<file path="src/rtl/mips_ctrl_pkg.sv">
// Shared encodings for the multi-cycle MIPS control unit: opcodes, FSM states,
// and the datapath select codes driven by the controller.
package mips_ctrl_pkg;

  localparam logic [5:0] OP_R    = 6'b000000;
  localparam logic [5:0] OP_LW   = 6'b100011;
  localparam logic [5:0] OP_SW   = 6'b101011;
  localparam logic [5:0] OP_BEQ  = 6'b000100;
  localparam logic [5:0] OP_BNE  = 6'b000101;
  localparam logic [5:0] OP_J    = 6'b000010;
  localparam logic [5:0] OP_ADDI = 6'b001000;
  localparam logic [5:0] OP_ANDI = 6'b001100;
  localparam logic [5:0] OP_ORI  = 6'b001101;
  localparam logic [5:0] OP_SLTI = 6'b001010;

  typedef enum logic [3:0] {
    S_FETCH  = 4'd0,
    S_DECODE = 4'd1,
    S_MEMADR = 4'd2,
    S_MEMRD  = 4'd3,
    S_MEMWB  = 4'd4,
    S_MEMWR  = 4'd5,
    S_EXEC   = 4'd6,
    S_ALUWB  = 4'd7,
    S_BRANCH = 4'd8,
    S_JUMP   = 4'd9,
    S_IMMEX  = 4'd10,
    S_IMMWB  = 4'd11
  } state_t;

  localparam logic [1:0] ALUOP_ADD   = 2'b00;
  localparam logic [1:0] ALUOP_SUB   = 2'b01;
  localparam logic [1:0] ALUOP_FUNCT = 2'b10;
  localparam logic [1:0] ALUOP_IMM   = 2'b11;

  localparam logic [1:0] PCSRC_ALU    = 2'b00;
  localparam logic [1:0] PCSRC_ALUOUT = 2'b01;
  localparam logic [1:0] PCSRC_JUMP   = 2'b10;

  localparam logic [1:0] SRCB_REG   = 2'b00;
  localparam logic [1:0] SRCB_FOUR  = 2'b01;
  localparam logic [1:0] SRCB_IMM   = 2'b10;
  localparam logic [1:0] SRCB_BROFF = 2'b11;

endpackage

</file>
<file path="src/rtl/opcode_dispatch.sv">
// DECODE-state dispatch: picks the next state from the opcode and flags
// opcodes that are undecodable under the current feature set.
module opcode_dispatch
  import mips_ctrl_pkg::*;
#(
  parameter bit ENABLE_IMM = 1'b1,
  parameter bit ENABLE_BNE = 1'b1
) (
  input  logic [5:0] opcode_i,
  output state_t     next_state_o,
  output logic       illegal_o
);

  always_comb begin
    next_state_o = S_FETCH;
    illegal_o    = 1'b0;
    case (opcode_i)
      OP_LW, OP_SW: next_state_o = S_MEMADR;
      OP_R:         next_state_o = S_EXEC;
      OP_BEQ:       next_state_o = S_BRANCH;
      OP_J:         next_state_o = S_JUMP;
      OP_BNE: begin
        if (ENABLE_BNE) next_state_o = S_BRANCH;
        else            illegal_o    = 1'b1;
      end
      OP_ADDI, OP_ANDI, OP_ORI, OP_SLTI: begin
        if (ENABLE_IMM) next_state_o = S_IMMEX;
        else            illegal_o    = 1'b1;
      end
      default: illegal_o = 1'b1;
    endcase
  end

endmodule

</file>
<file path="src/rtl/multicycle_control.sv">
// Multi-cycle MIPS main control FSM: sequences the shared ALU/memory datapath,
// stalls on mem_ready, and counts retired instructions.
module multicycle_control
  import mips_ctrl_pkg::*;
#(
  parameter bit ENABLE_IMM = 1'b1,
  parameter bit ENABLE_BNE = 1'b1,
  parameter int CNT_W      = 32
) (
  input  logic             clk,
  input  logic             reset,
  input  logic [5:0]       opcode,
  input  logic             mem_ready,
  output logic             PCWrite,
  output logic             PCWriteCond,
  output logic             BranchNE,
  output logic             IorD,
  output logic             MemRead,
  output logic             MemWrite,
  output logic             IRWrite,
  output logic             MemtoReg,
  output logic             RegDst,
  output logic             RegWrite,
  output logic             ALUSrcA,
  output logic [1:0]       ALUSrcB,
  output logic [1:0]       ALUOp,
  output logic [1:0]       PCSource,
  output logic [3:0]       state,
  output logic             illegal_op,
  output logic [CNT_W-1:0] retired
);

  state_t             state_q, state_d, disp_state_s, out_state_s;
  logic               disp_illegal_s, retire_s;
  logic [CNT_W-1:0]   retired_q, retired_d;

  opcode_dispatch #(
    .ENABLE_IMM(ENABLE_IMM),
    .ENABLE_BNE(ENABLE_BNE)
  ) u_dispatch (
    .opcode_i    (opcode),
    .next_state_o(disp_state_s),
    .illegal_o   (disp_illegal_s)
  );

  always_ff @(posedge clk) begin
    if (reset) begin
      state_q   <= S_FETCH;
      retired_q <= '0;
    end else begin
      state_q   <= state_d;
      retired_q <= retired_d;
    end
  end

  // Final states retire into FETCH; MEMWR only retires once memory accepts.
  always_comb begin
    state_d  = state_q;
    retire_s = 1'b0;
    case (state_q)
      S_FETCH:  if (mem_ready) state_d = S_DECODE;
      S_DECODE: state_d = disp_state_s;
      S_MEMADR: state_d = (opcode == OP_SW) ? S_MEMWR : S_MEMRD;
      S_MEMRD:  if (mem_ready) state_d = S_MEMWB;
      S_MEMWR: begin
        if (mem_ready) begin
          state_d  = S_FETCH;
          retire_s = 1'b1;
        end
      end
      S_EXEC:   state_d = S_ALUWB;
      S_IMMEX:  state_d = S_IMMWB;
      S_MEMWB, S_ALUWB, S_BRANCH, S_JUMP, S_IMMWB: begin
        state_d  = S_FETCH;
        retire_s = 1'b1;
      end
      default:  state_d = S_FETCH;
    endcase
    retired_d = retire_s ? (retired_q + {{(CNT_W-1){1'b0}}, 1'b1}) : retired_q;
  end

  // While reset is high the outputs show FETCH selects with all strobes low.
  assign out_state_s = reset ? S_FETCH : state_q;

  always_comb begin
    PCWrite     = 1'b0;
    PCWriteCond = 1'b0;
    BranchNE    = 1'b0;
    IorD        = 1'b0;
    MemRead     = 1'b0;
    MemWrite    = 1'b0;
    IRWrite     = 1'b0;
    MemtoReg    = 1'b0;
    RegDst      = 1'b0;
    RegWrite    = 1'b0;
    ALUSrcA     = 1'b0;
    ALUSrcB     = SRCB_REG;
    ALUOp       = ALUOP_ADD;
    PCSource    = PCSRC_ALU;
    illegal_op  = 1'b0;
    case (out_state_s)
      S_FETCH: begin
        MemRead = ~reset;
        IRWrite = mem_ready & ~reset;
        PCWrite = mem_ready & ~reset;
        ALUSrcB = SRCB_FOUR;
      end
      S_DECODE: begin
        ALUSrcB    = SRCB_BROFF;
        illegal_op = disp_illegal_s;
      end
      S_MEMADR: begin
        ALUSrcA = 1'b1;
        ALUSrcB = SRCB_IMM;
      end
      S_MEMRD: begin
        IorD    = 1'b1;
        MemRead = 1'b1;
      end
      S_MEMWB: begin
        MemtoReg = 1'b1;
        RegWrite = 1'b1;
      end
      S_MEMWR: begin
        IorD     = 1'b1;
        MemWrite = 1'b1;
      end
      S_EXEC: begin
        ALUSrcA = 1'b1;
        ALUOp   = ALUOP_FUNCT;
      end
      S_ALUWB: begin
        RegDst   = 1'b1;
        RegWrite = 1'b1;
      end
      S_BRANCH: begin
        ALUSrcA     = 1'b1;
        ALUOp       = ALUOP_SUB;
        PCWriteCond = 1'b1;
        PCSource    = PCSRC_ALUOUT;
        BranchNE    = (opcode == OP_BNE);
      end
      S_JUMP: begin
        PCWrite  = 1'b1;
        PCSource = PCSRC_JUMP;
      end
      S_IMMEX: begin
        ALUSrcA = 1'b1;
        ALUSrcB = SRCB_IMM;
        ALUOp   = ALUOP_IMM;
      end
      S_IMMWB:  RegWrite = 1'b1;
      default:  PCWrite = 1'b0;
    endcase
  end

  assign state   = state_q;
  assign retired = retired_q;

endmodule

</file>
<file path="config.mk">
export PLATFORM = asap7
export DESIGN_NAME = multicycle_control
export DESIGN_NICKNAME = d
export VERILOG_FILES = /design/src/rtl/mips_ctrl_pkg.sv /design/src/rtl/opcode_dispatch.sv /design/src/rtl/multicycle_control.sv
export SDC_FILE = /design/constraint.sdc
export NUM_CORES = 1
export LEC_CHECK = 0
export ABC_AREA = 0
export BUFFER_PORTS_ARGS = -buffer_cell BUFx2_ASAP7_75t_R
export CORE_MARGIN = 1.2
export CORE_UTILIZATION = 50
export CORNER = WC
export DETAILED_ROUTE_END_ITERATION = 10
export GPL_ROUTABILITY_DRIVEN = 0
export PLACE_DENSITY = 0.87
export RECOVER_POWER = 25
export SYNTH_ARGS = -nofsm -noshare
export SYNTH_HDL_FRONTEND = slang
export SYNTH_SLANG_ARGS = --single-unit
</file>
<file path="constraint.sdc">
# times in ps, capacitances in fF
create_clock -name clk -period 723 [get_ports clk]
set_clock_uncertainty 5 [all_clocks]
set_input_delay 108.45 -clock clk [delete_from_list [all_inputs] [get_ports clk]]
set_output_delay 108.45 -clock clk [all_outputs]
set_load 1 [all_outputs]
</file>
## Word level (Yosys, flattened, before mapping)

Cells that the tools add are included.

- Bits of input ports: 9
- Output and inout bits: 54
- Register bits after elaboration: 36
- Word-level logic and storage cells: 77

- Mux-type cells: 25
- Reductions and logical operators: 13
- Bitwise operators: 2
- Add/subtract/negate cells: 1
- Equality and inequality tests: 34

Operators by type and width:

| kind | number |
|---|---|
| adder 32 x 1 -> 32 bit, second input constant | 1 |
| == test 4 x 3 -> 1 bit, second input constant | 8 |
| == test 4 bit, second input constant | 8 |
| case mux 4 bit (7 select lines) | 1 |
| == test 6 x 4 -> 1 bit, second input constant | 4 |
| case mux 4 bit (5 select lines) | 1 |
| == test 4 x 2 -> 1 bit, second input constant | 4 |
| two-way mux 4 bit | 4 |
| == test 6 x 3 -> 1 bit, second input constant | 2 |
| == test 6 bit, second input constant | 2 |
| two-way mux 1 bit | 12 |
| case mux 2 bit (3 select lines) | 2 |
| OR reduction 10 bit | 1 |
| == test 4 x 1 -> 1 bit, second input constant | 2 |
| logical NOT 4 bit | 2 |
| OR reduction 2 bit | 4 |
| OR reduction 4 bit | 2 |
| == test 6 x 2 -> 1 bit, second input constant | 1 |
| logical NOT 6 bit | 1 |
| inequality test 2 bit, second input constant | 3 |
| case mux 1 bit (2 select lines) | 3 |
| OR reduction 5 bit | 1 |
| case mux 2 bit (2 select lines) | 1 |
| two-way mux 3 bit | 1 |
| 4 further kinds | 4 |

## Logic depth before layout (Yosys ltp)

Gate-level depths: netlist of run 1.

- Word-level depth: 4
- Depth in mapped cells: 8
- Depth with buffers taken out: 6

## Hierarchy

From an unflattened synthesis of run 1, not the netlist that was laid out.

- Cells, all modules: 318
- Area total of the unflattened synthesis: 36.610 um2

Modules (own cells, without submodules):

| module | area each (um2) | cells an instance | instances |
|---|---|---|---|
| multicycle_control | 34.628 | 298 | 1 |
| opcode_dispatch | 1.983 | 20 | 1 |

## Least setup slack after synthesis of run 1

OpenSTA, ideal clock, no wires.

- Kind: reg2reg
- Start: register retired_q[11], in the netlist retired[11]
- End: register retired_q[31], in the netlist retired[31]
- Period minus slack after synthesis: 495.4 ps
- Arrival time: 460.8 ps
- Cell stages (with the launch flop): 8
- Path slack: 227.6 ps
- Path through: DFFHQNx1 > OR5x1 > OR2x2 > BUFx6f > OR3x1 > OR4x1 > OR4x1 > NAND2x2

- Word-level cells in the longest chain between the ends: 1

RTL lines:

| what | RTL line | text |
|---|---|---|
| start: declaration | multicycle_control.sv:35 | `logic [CNT_W-1:0] retired_q, retired_d;` |
| start signal: assignment | multicycle_control.sv:52 | `retired_q <= retired_d;` |
| adder 32 x 1 -> 32 bit | multicycle_control.sv:79 | `retired_d = retire_s ? (retired_q + {{(CNT_W-1){1'b0}}, 1'b1}) : retired_q;` |

No other way between the ends.
A chain may end at the register's enable or synchronous reset.

## Worst setup path in the final report of run 1

- Start: register state_q[0], in the netlist state[0]
- End: register retired_q[31], in the netlist retired[31]

- Word-level cells in the longest chain between the ends: 3
- Elaborated cells between the ends (all ways): 8

RTL lines:

| what | RTL line | text |
|---|---|---|
| start: declaration | multicycle_control.sv:33 | `state_t state_q, state_d, disp_state_s, out_state_s;` |
| start signal: assignment | multicycle_control.sv:51 | `state_q <= state_d;` |
| == test 4 x 3 -> 1 bit / == test 4 bit (equally long branches) | multicycle_control.sv:60 | `case (state_q)` |
| OR reduction 5 bit | multicycle_control.sv:60 |  |
| case mux 1 bit (2 select lines) * | multicycle_control.sv:60 |  |

Mark *: on every way between the ends. The rest lies on a longest branch, timed or not.

==> results of run 1 <==
cells in the mapped netlist:
| cell | instances |
|---|---|
| INVx1 | 46 |
| DFFHQNx1 | 36 |
| AND2x2 | 26 |
| OR3x1 | 24 |
| AND3x1 | 22 |
| OR4x1 | 17 |
| XNOR2x2 | 16 |
| BUFx2 | 15 |
| AO21x1 | 13 |
| OAI21x1 | 9 |
| NAND2x1 | 8 |
| NOR2x1 | 7 |
| OR2x2 | 7 |
| OR4x2 | 7 |
| OR5x1 | 5 |
| XNOR2x1 | 5 |
| AND4x1 | 4 |
| OA211x2 | 4 |
| OA21x2 | 4 |
| OR5x2 | 3 |
| XOR2x2 | 2 |
| AND3x2 | 1 |
| AND5x1 | 1 |
| AO221x1 | 1 |
| AOI211x1 | 1 |
| AOI21x1 | 1 |
| BUFx3 | 1 |
| BUFx5 | 1 |
| BUFx6f | 1 |
| NAND2x2 | 1 |
| OA22x2 | 1 |
| OA31x2 | 1 |
final timing paths:
| check | end | startpoint | cells past startpoint |
|---|---|---|---|
| hold / removal | state[0]$_SDFFE_PP0P_ | reset | 2 |
| setup reg to reg | retired[31]$_SDFFE_PP0P_ | state[0]$_SDFFE_PP0P_ | 6 |
| setup / recovery | retired[31]$_SDFFE_PP0P_ | state[0]$_SDFFE_PP0P_ | 6 |
| hold reg to reg | retired[10]$_SDFFE_PP0P_ | retired[10]$_SDFFE_PP0P_ | 2 |
sequential cells by signal, indices dropped and copies added (netlist names):
signal / flops
state: 4
retired: 32
layout make-up:
class	instances	area, sq um	share of cell area
multi-input combinational	191	20.1	0.507
sequential	36	10.5	0.264
timing repair buffer	64	4.67	0.117
inverter	46	2.03	0.0510
tap	60	1.75	0.0441
clock buffer	8	0.627	0.0158
worst register-to-register path, stage by stage (launching register included):
cell	delay, ps
DFFHQNx1	137
INVx1	90
OA211x2	67
OAI21x1	71
OR4x1	98
OR4x1	74
NAND2x2	19
kinds of logic (layout without fill, tap and decap cells):
| group | after synthesis | in the layout | synth area share |
|---|---|---|---|
| DFF | 36 | 36 | 0.308 |
| AOI/OAI and AO/OA | 35 | 35 | 0.113 |
| xor gates and xnor gates | 23 | 23 | 0.110 |
| and+or+nand+nor | 133 | 133 | 0.367 |
| buffers and inverters | 64 | 118 | 0.101 |
power groups by stage:
| stage | Combinational (mW) | Sequential, mW | Clock, mW |
|---|---|---|---|
| final | 0.0575 | 0.0579 | 0.0243 |
| after global routing | 0.0606 | 0.0583 | 0.0262 |
| after CTS | 0.0576 | 0.0579 | 0.0246 |
| after detailed placement | 0.0574 | 0.0599 | 0 |
| after global placement | 0.0571 | 0.0598 | 0 |
| after floorplan | 0.0507 | 0.0552 | 0 |
metal layers:
layer  vias to the layer above  routed length (microns)
M7                           -                        0
M6                           0                        0
M5                           0                       22
M4                          25                       81
M3                         159                      304
M2                        1405                      253
M1                        1081                        -
==> impl_metrics.tcl, run 1 <==
set metrics [dict create \
    use_m4 0.0373 \
    design_area_sq_um 39.7 \
    final_layout_size_suffix_gt1_frac 0.423 \
    placed_cell_area_sq_um 39.1 \
    layout_common_cells "71 x BUFx2, 45 x INVx1, 36 x DFFHQNx1, 26 x AND2x2, 24 x OR3x1" \
    path_clk_slew_ps 51 \
    cts_setup_buffers 0 \
    critPathRequiredTime_ps 774 \
    num_vias 2670 \
    initial_utilization 0.513 \
    setup_tns_ps 0 \
    area_delta_synth_final_pct 16.5 \
    place.detailed.hpwl_microns 511 \
    hold_viol 0 \
    die_area_sq_um 114 \
    setup_viol 0 \
    fmax_mhz 1710 \
    swShare 0.353 \
    synthesis.nets 300 \
    powerDensity_nw_per_um2 3520 \
    htree_levels 2 \
    worstPathArrival_ps 635 \
    worstSkewPairLatency_ps 78 \
    portBuffers 62 \
    rsz0062_at_grt "false" \
    cts_tree "done" \
    ys_seq_area_frac 0.308 \
    synthesis.area_sq_um 34.1 \
    yosys_warnings 1 \
    fillers 384 \
    grt_busiest_layer "M2" \
    vias_per_cell 6.59 \
    switchingPower_uw 49.3 \
    cp_cell_sequence "INVx1 -> OA211x2 -> OAI21x1 -> OR4x1 -> OR4x1 -> NAND2x2" \
    p_seq_frac 0.414 \
    overflow 0 \
    fin_nets 353 \
    grt_util_m3 0.137 \
    ios 63 \
    die_x_microns 10.7 \
    cpMaxStageDelayCell "DFFHQNx1" \
    drt_first_pass_iters 2 \
    period_minus_slack_ps 584 \
    stdcell_count 405 \
    ys_ff_latch 36 \
    cp-end-kind "flop" \
    r2r_slack_ps 139 \
    cts_root_buffer "BUFx2" \
    drtIter0Drc 57 \
    irDropWorstVdd_mv 0.976 \
    yosysTopAreaCellShare 0.308 \
    grt_pass1_vias 2475 \
    dp_cells 397 \
    slew_headroom 0.326 \
    fp.coreArea_sq_um 66.5 \
    netlist_instances 291 \
    period_share 0.807 \
    outcome "complete, no violations" \
    crit_top_cell "OR4x1" \
    ctsHoldBuffers 0 \
    clkSinkCount 36 \
    synth_area_leaders "DFFHQNx1 31%, XNOR2x2 7.5%, AND2x2 6.7%, OR3x1 6.2%, INVx1 5.9%" \
    max-clock-path-buffers 2 \
    die_h_microns 10.7 \
    wire_per_inst_microns 1.63 \
    rows 30 \
    num_antenna_cells 0 \
    power_frac_comb 0.412 \
    p_clk_frac 0.174 \
    ctsResizeCount 0 \
    postSynthAreaPerCell_sq_um 0.117 \
    wirelength_microns 662 \
    crit_family "simple AND/OR/NAND/NOR gates" \
    power_uw 140 \
    cts_buffers 5 \
    critPathKind "reg -> reg" \
    ys_types 32 \
    cap_violations 0 \
    fin_util 0.597 \
    place_ws_ps 154 \
    crit_path_max_incr_delay_ps 137 \
    internal_power_uw 89.8 \
    remaining_drc_errors 0 \
    antenna_left 0 \
    mostFrequentLayoutCell "BUFx2" \
    critPathBufInv 1 \
    hold_slack_ps 60.8 \
    drv_slew 0 \
    tightest_slew_ps 216 \
    power_leakage_nw 565 \
    yosysTopAreaCell "DFFHQNx1" \
    grt_pass1_wl_microns 1080 \
    hold_path_class "in -> reg" \
    path_max_fanout 21 \
    cp-start-kind "flop" \
    grt_usage 0.0718 \
    grt_max_degree 24 \
    setup_ws_ps 139 \
    grt_use_m2 0.154 \
]
Note: power is estimated with default switching activity, not from simulation.
==> inputs of run 2 (changes only) <==
- PLACE_DENSITY: 0.87 -> 0.9
- clock period: 723 -> 535 ps (I/O delays scaled with it)
==> impl_metrics.tcl, run 2 (synthesis results as in run 1) <==
set metrics [dict create \
    setup_viol 0 \
    vias_per_cell 6.53 \
    htree_levels 2 \
    drv_slew 0 \
    irDropWorstVdd_mv 1.40 \
    area_delta_synth_final_pct 18.5 \
    rows 30 \
    power_frac_comb 0.456 \
    cap_violations 0 \
    place.detailed.hpwl_microns 518 \
    die_h_microns 10.7 \
    internal_power_uw 124 \
    wirelength_microns 668 \
    p_seq_frac 0.375 \
    num_vias 2705 \
    cp_cell_sequence "OR3x1 -> OR4x1 -> OR2x2 -> OR4x1 -> OR4x1 -> NAND2x2" \
    hold_path_class "in -> reg" \
    ios 63 \
    multi_input_comb_area_sq_um 20.2 \
    max-clock-path-buffers 2 \
    critPathCapture "retired[31]$_SDFFE_PP0P_" \
    power_leakage_nw 580 \
    worstPathArrival_ps 563 \
    crit_top_cell "OR4x1" \
    r2r_slack_ps 23 \
    crit_family "simple AND/OR/NAND/NOR gates" \
    place_ws_ps 34.8 \
    cts_tree "done" \
    path_clk_slew_ps 49 \
    mostFrequentLayoutCell "BUFx2" \
    cp.depth 6 \
    remaining_drc_errors 0 \
    startpoint "retired[6]$_SDFFE_PP0P_" \
    hold_viol 0 \
    ctsHoldBuffers 0 \
    seq_area_sq_um 10.5 \
    die_x_microns 10.7 \
    outcome "complete, no violations" \
    cp-end-kind "flop" \
    antenna_left 0 \
    grt_max_degree 34 \
    path_max_fanout 16 \
    slew_headroom 0.473 \
    fmax_mhz 1950 \
    period_minus_slack_ps 512 \
    wire_per_inst_microns 1.61 \
    switchingPower_uw 67.5 \
    tightest_slew_ps 169 \
    hold_slack_ps 33.3 \
    fin_util 0.608 \
    p_clk_frac 0.170 \
    clkSinkCount 36 \
    setup_tns_ps 0 \
    fillers 385 \
    largest_register_ffs 32 \
    final_layout_size_suffix_gt1_frac 0.441 \
    setup_ws_ps 22.6 \
    swShare 0.351 \
    cts_buffers 5 \
    drtIter0Drc 111 \
    crit_path_max_incr_delay_ps 98 \
    overflow 0 \
    power_uw 192 \
    cts_root_buffer "BUFx2" \
    worstSkewPairLatency_ps 78 \
    drt_first_pass_iters 3 \
    ff2ff_path_depth 6 \
    die_area_sq_um 114 \
    critPathBufInv 0 \
    grt_pass1_wl_microns 1100 \
    cp-start-kind "flop" \
    grt_usage 0.0736 \
    portBuffers 62 \
    cpMaxStageDelayCell "DFFHQNx1" \
    initial_utilization 0.513 \
    powerDensity_nw_per_um2 4750 \
    rsz0062_at_grt "false" \
    fin_nets 362 \
    rr_endpoint "retired[31]$_SDFFE_PP0P_" \
    critPathKind "reg -> reg" \
    num_antenna_cells 0 \
    grt_pass1_vias 2595 \
    fp.coreArea_sq_um 66.5 \
    critPathRequiredTime_ps 585 \
    layout_common_cells "78 x BUFx2, 45 x INVx1, 36 x DFFHQNx1, 26 x AND2x2, 24 x OR3x1" \
    reg2reg_from "retired[6]$_SDFFE_PP0P_" \
    period_share 0.958 \
]
## run 2: cell count changes in the layout (fill, tap and decap cells not counted), sizes merged
cell	change
BUF	+9
## run 2: layout make-up
type                    count  area share
inverters                  46      0.0501
repair buffers             73       0.132
clock buffers               8      0.0155
well taps                  60      0.0433
flip-flops and latches     36       0.260
multi-input cells         191       0.499
## run 2: timing repair
action / 4_1_cts / 5_1_grt
resized for setup: 2 / 1
setup buffers: 0 / 1
setup endpoints to repair: 1 / 1
## run 2: metrics by stage
step | instances | area, sq um
after floorplan | 291 | 34.1
after global placement | 405 | 39.7
after detailed placement | 405 | 39.7
after CTS | 413 | 40.3
after global routing | 414 | 40.4
final | 414 | 40.4
## run 2: power groups by stage
stage | clock network, mW | logic, mW | registers (mW)
2_1_floorplan | 0 | 0.0683 | 0.0746
3_3_place_gp | 0 | 0.0854 | 0.0749
3_5_place_dp | 0 | 0.0860 | 0.0749
4_1_cts | 0.0329 | 0.0867 | 0.0721
5_1_grt | 0.0352 | 0.0924 | 0.0723
6_report | 0.0326 | 0.0875 | 0.0720
## run 2: worst reg2reg max path, stage by stage (launching register included)
cell	delay (ps)
DFFHQNx1	98
OR3x1	70
OR4x1	74
OR2x2	67
OR4x1	83
OR4x1	74
NAND2x2	19
## run 2: worst min path at each step
stage	from	end	slack, ps	cells past startpoint
finish	reset	state[0]$_SDFFE_PP0P_	33	2
global route	reset	state[0]$_SDFFE_PP0P_	25	2
CTS	reset	state[0]$_SDFFE_PP0P_	31	2
detailed placement	retired[10]$_SDFFE_PP0P_	retired[10]$_SDFFE_PP0P_	100	2
global placement	retired[4]$_SDFFE_PP0P_	retired[4]$_SDFFE_PP0P_	98	2
floorplan	retired[10]$_SDFFE_PP0P_	retired[10]$_SDFFE_PP0P_	94	2
## run 2: metal layers
| layer | global-route usage | wire length [microns] | vias to the layer above |
|---|---|---|---|
| M1 | - | - | 1099 |
| M2 | 0.150 | 241 | 1403 |
| M3 | 0.146 | 319 | 168 |
| M4 | 0.0366 | 83 | 35 |
| M5 | 0.0264 | 24 | 0 |
| M6 | 0 | 0 | 0 |
| M7 | 0 | 0 | - |
==> inputs of run 3 (changes only) <==
- ABC_CLOCK_PERIOD_IN_PS: not set -> 535
- CORE_MARGIN: 1.2 -> not set
==> impl_metrics.tcl, run 3 (synthesis results as in run 1) <==
set metrics [dict create \
    period_minus_slack_ps 520 \
    wire_per_inst_microns 1.63 \
    rsz0062_at_grt "false" \
    layout_common_cells "77 x BUFx2, 44 x INVx1, 36 x DFFHQNx1, 26 x AND2x2, 24 x OR3x1" \
    cp-end-kind "flop" \
    num_vias 2700 \
    fp.coreArea_sq_um 66.5 \
    ctsHoldBuffers 0 \
    cts_root_buffer "BUFx2" \
    rows 30 \
    setup_tns_ps 0 \
    place_ws_ps 30.7 \
    critPathRequiredTime_ps 588 \
    outcome "complete, no violations" \
    cp-start-kind "flop" \
    cts_buffers 5 \
    die_h_microns 10.3 \
    max-clock-path-buffers 2 \
    portBuffers 62 \
    grt_usage 0.0830 \
    fin_util 0.614 \
    area_delta_synth_final_pct 19.8 \
    largest_register_ffs 32 \
    period_share 0.972 \
    htree_levels 2 \
    slew_headroom 0.442 \
    power_uw 204 \
    die_x_microns 10.3 \
    critPathKind "reg -> reg" \
    remaining_drc_errors 0 \
    mostFrequentLayoutCell "BUFx2" \
    worstSkewPairLatency_ps 82 \
    fin_nets 364 \
    cts_tree "done" \
    drt_first_pass_iters 4 \
    fmax_mhz 1920 \
    hold_slack_ps 28.2 \
    num_antenna_cells 0 \
    cap_violations 0 \
    irDropWorstVdd_mv 1.62 \
    vias_per_cell 6.49 \
    hold_path_class "in -> reg" \
    grt_max_degree 35 \
    place.detailed.hpwl_microns 525 \
    die_area_sq_um 105 \
    drv_slew 0 \
    grt_pass1_vias 2695 \
    path_clk_slew_ps 55 \
    ios 63 \
    initial_utilization 0.513 \
    worstPathArrival_ps 573 \
    setup_ws_ps 14.8 \
    setup_viol 0 \
    grt_pass1_wl_microns 1140 \
    hold_viol 0 \
    tightest_slew_ps 179 \
    clkSinkCount 36 \
    drtIter0Drc 82 \
    final_layout_size_suffix_gt1_frac 0.447 \
    overflow 0 \
    powerDensity_nw_per_um2 4980 \
    wirelength_microns 679 \
    path_max_fanout 16 \
    antenna_left 0 \
    power_leakage_nw 590 \
]
==> run 3: cell type report <==
cell class | count | area [sq um]
Tap cell | 60 | 1.75
Clock inverter | 1 | 0.102
Sequential cell | 36 | 10.5
Clock buffer | 7 | 0.773
Multi-Input combinational cell | 191 | 20.2
Fill cell | 361 | 25.6
Timing Repair Buffer | 75 | 5.51
Inverter | 46 | 2.04
==> run 3: path summary, 6_finish.rpt <==
check	startpoint	end	slack (ps)	cells after the start
setup / recovery	retired[6]$_SDFFE_PP0P_	retired[31]$_SDFFE_PP0P_	15	6
setup reg to reg	retired[6]$_SDFFE_PP0P_	retired[31]$_SDFFE_PP0P_	15	6
hold / removal	reset	state[0]$_SDFFE_PP0P_	28	2
hold reg to reg	retired[10]$_SDFFE_PP0P_	retired[10]$_SDFFE_PP0P_	97	2
==> run 3: worst max-delay path: stages (launching register included) <==
cell	delay (ps)
DFFHQNx1	99
OR3x1	71
OR4x1	74
OR2x2	70
OR4x1	81
OR4x1	75
NAND2x2	19
==> run 3: per-stage QoR <==
step,cell area [sq um],cells
floorplan,34.1,291
global placement,39.8,406
detailed placement,39.8,406
CTS,40.7,415
global route,40.8,416
finish,40.8,416
==> run 3: repair_timing <==
| action | CTS | global route |
|---|---|---|
| setup buffers | 1 | 1 |
| setup endpoints to repair | 1 | 1 |
| endpoints found under the hold margin | 0 | 0 |
| gates resized for setup | 2 | 2 |
==> run 3: where the power goes <==
group / total [mW] / internal (mW) / switching, mW
combinational: 0.0883 / 0.0431 / 0.0447
clock: 0.0430 / 0.0208 / 0.0222
sequential: 0.0723 / 0.0689 / 0.00333
total: 0.204 / 0.133 / 0.0703
==> run 3: per-layer routing <==
| metal | share of wire | up-vias | GRT usage | routed length, microns |
|---|---|---|---|---|
| M7 | 0 | - | 0 | 0 |
| M6 | 0 | 0 | 0 | 0 |
| M5 | 0.037 | 0 | 0.0294 | 25 |
| M4 | 0.12 | 30 | 0.0346 | 84 |
| M3 | 0.49 | 180 | 0.169 | 331 |
| M2 | 0.35 | 1388 | 0.171 | 238 |
| M1 | - | 1102 | - | - |
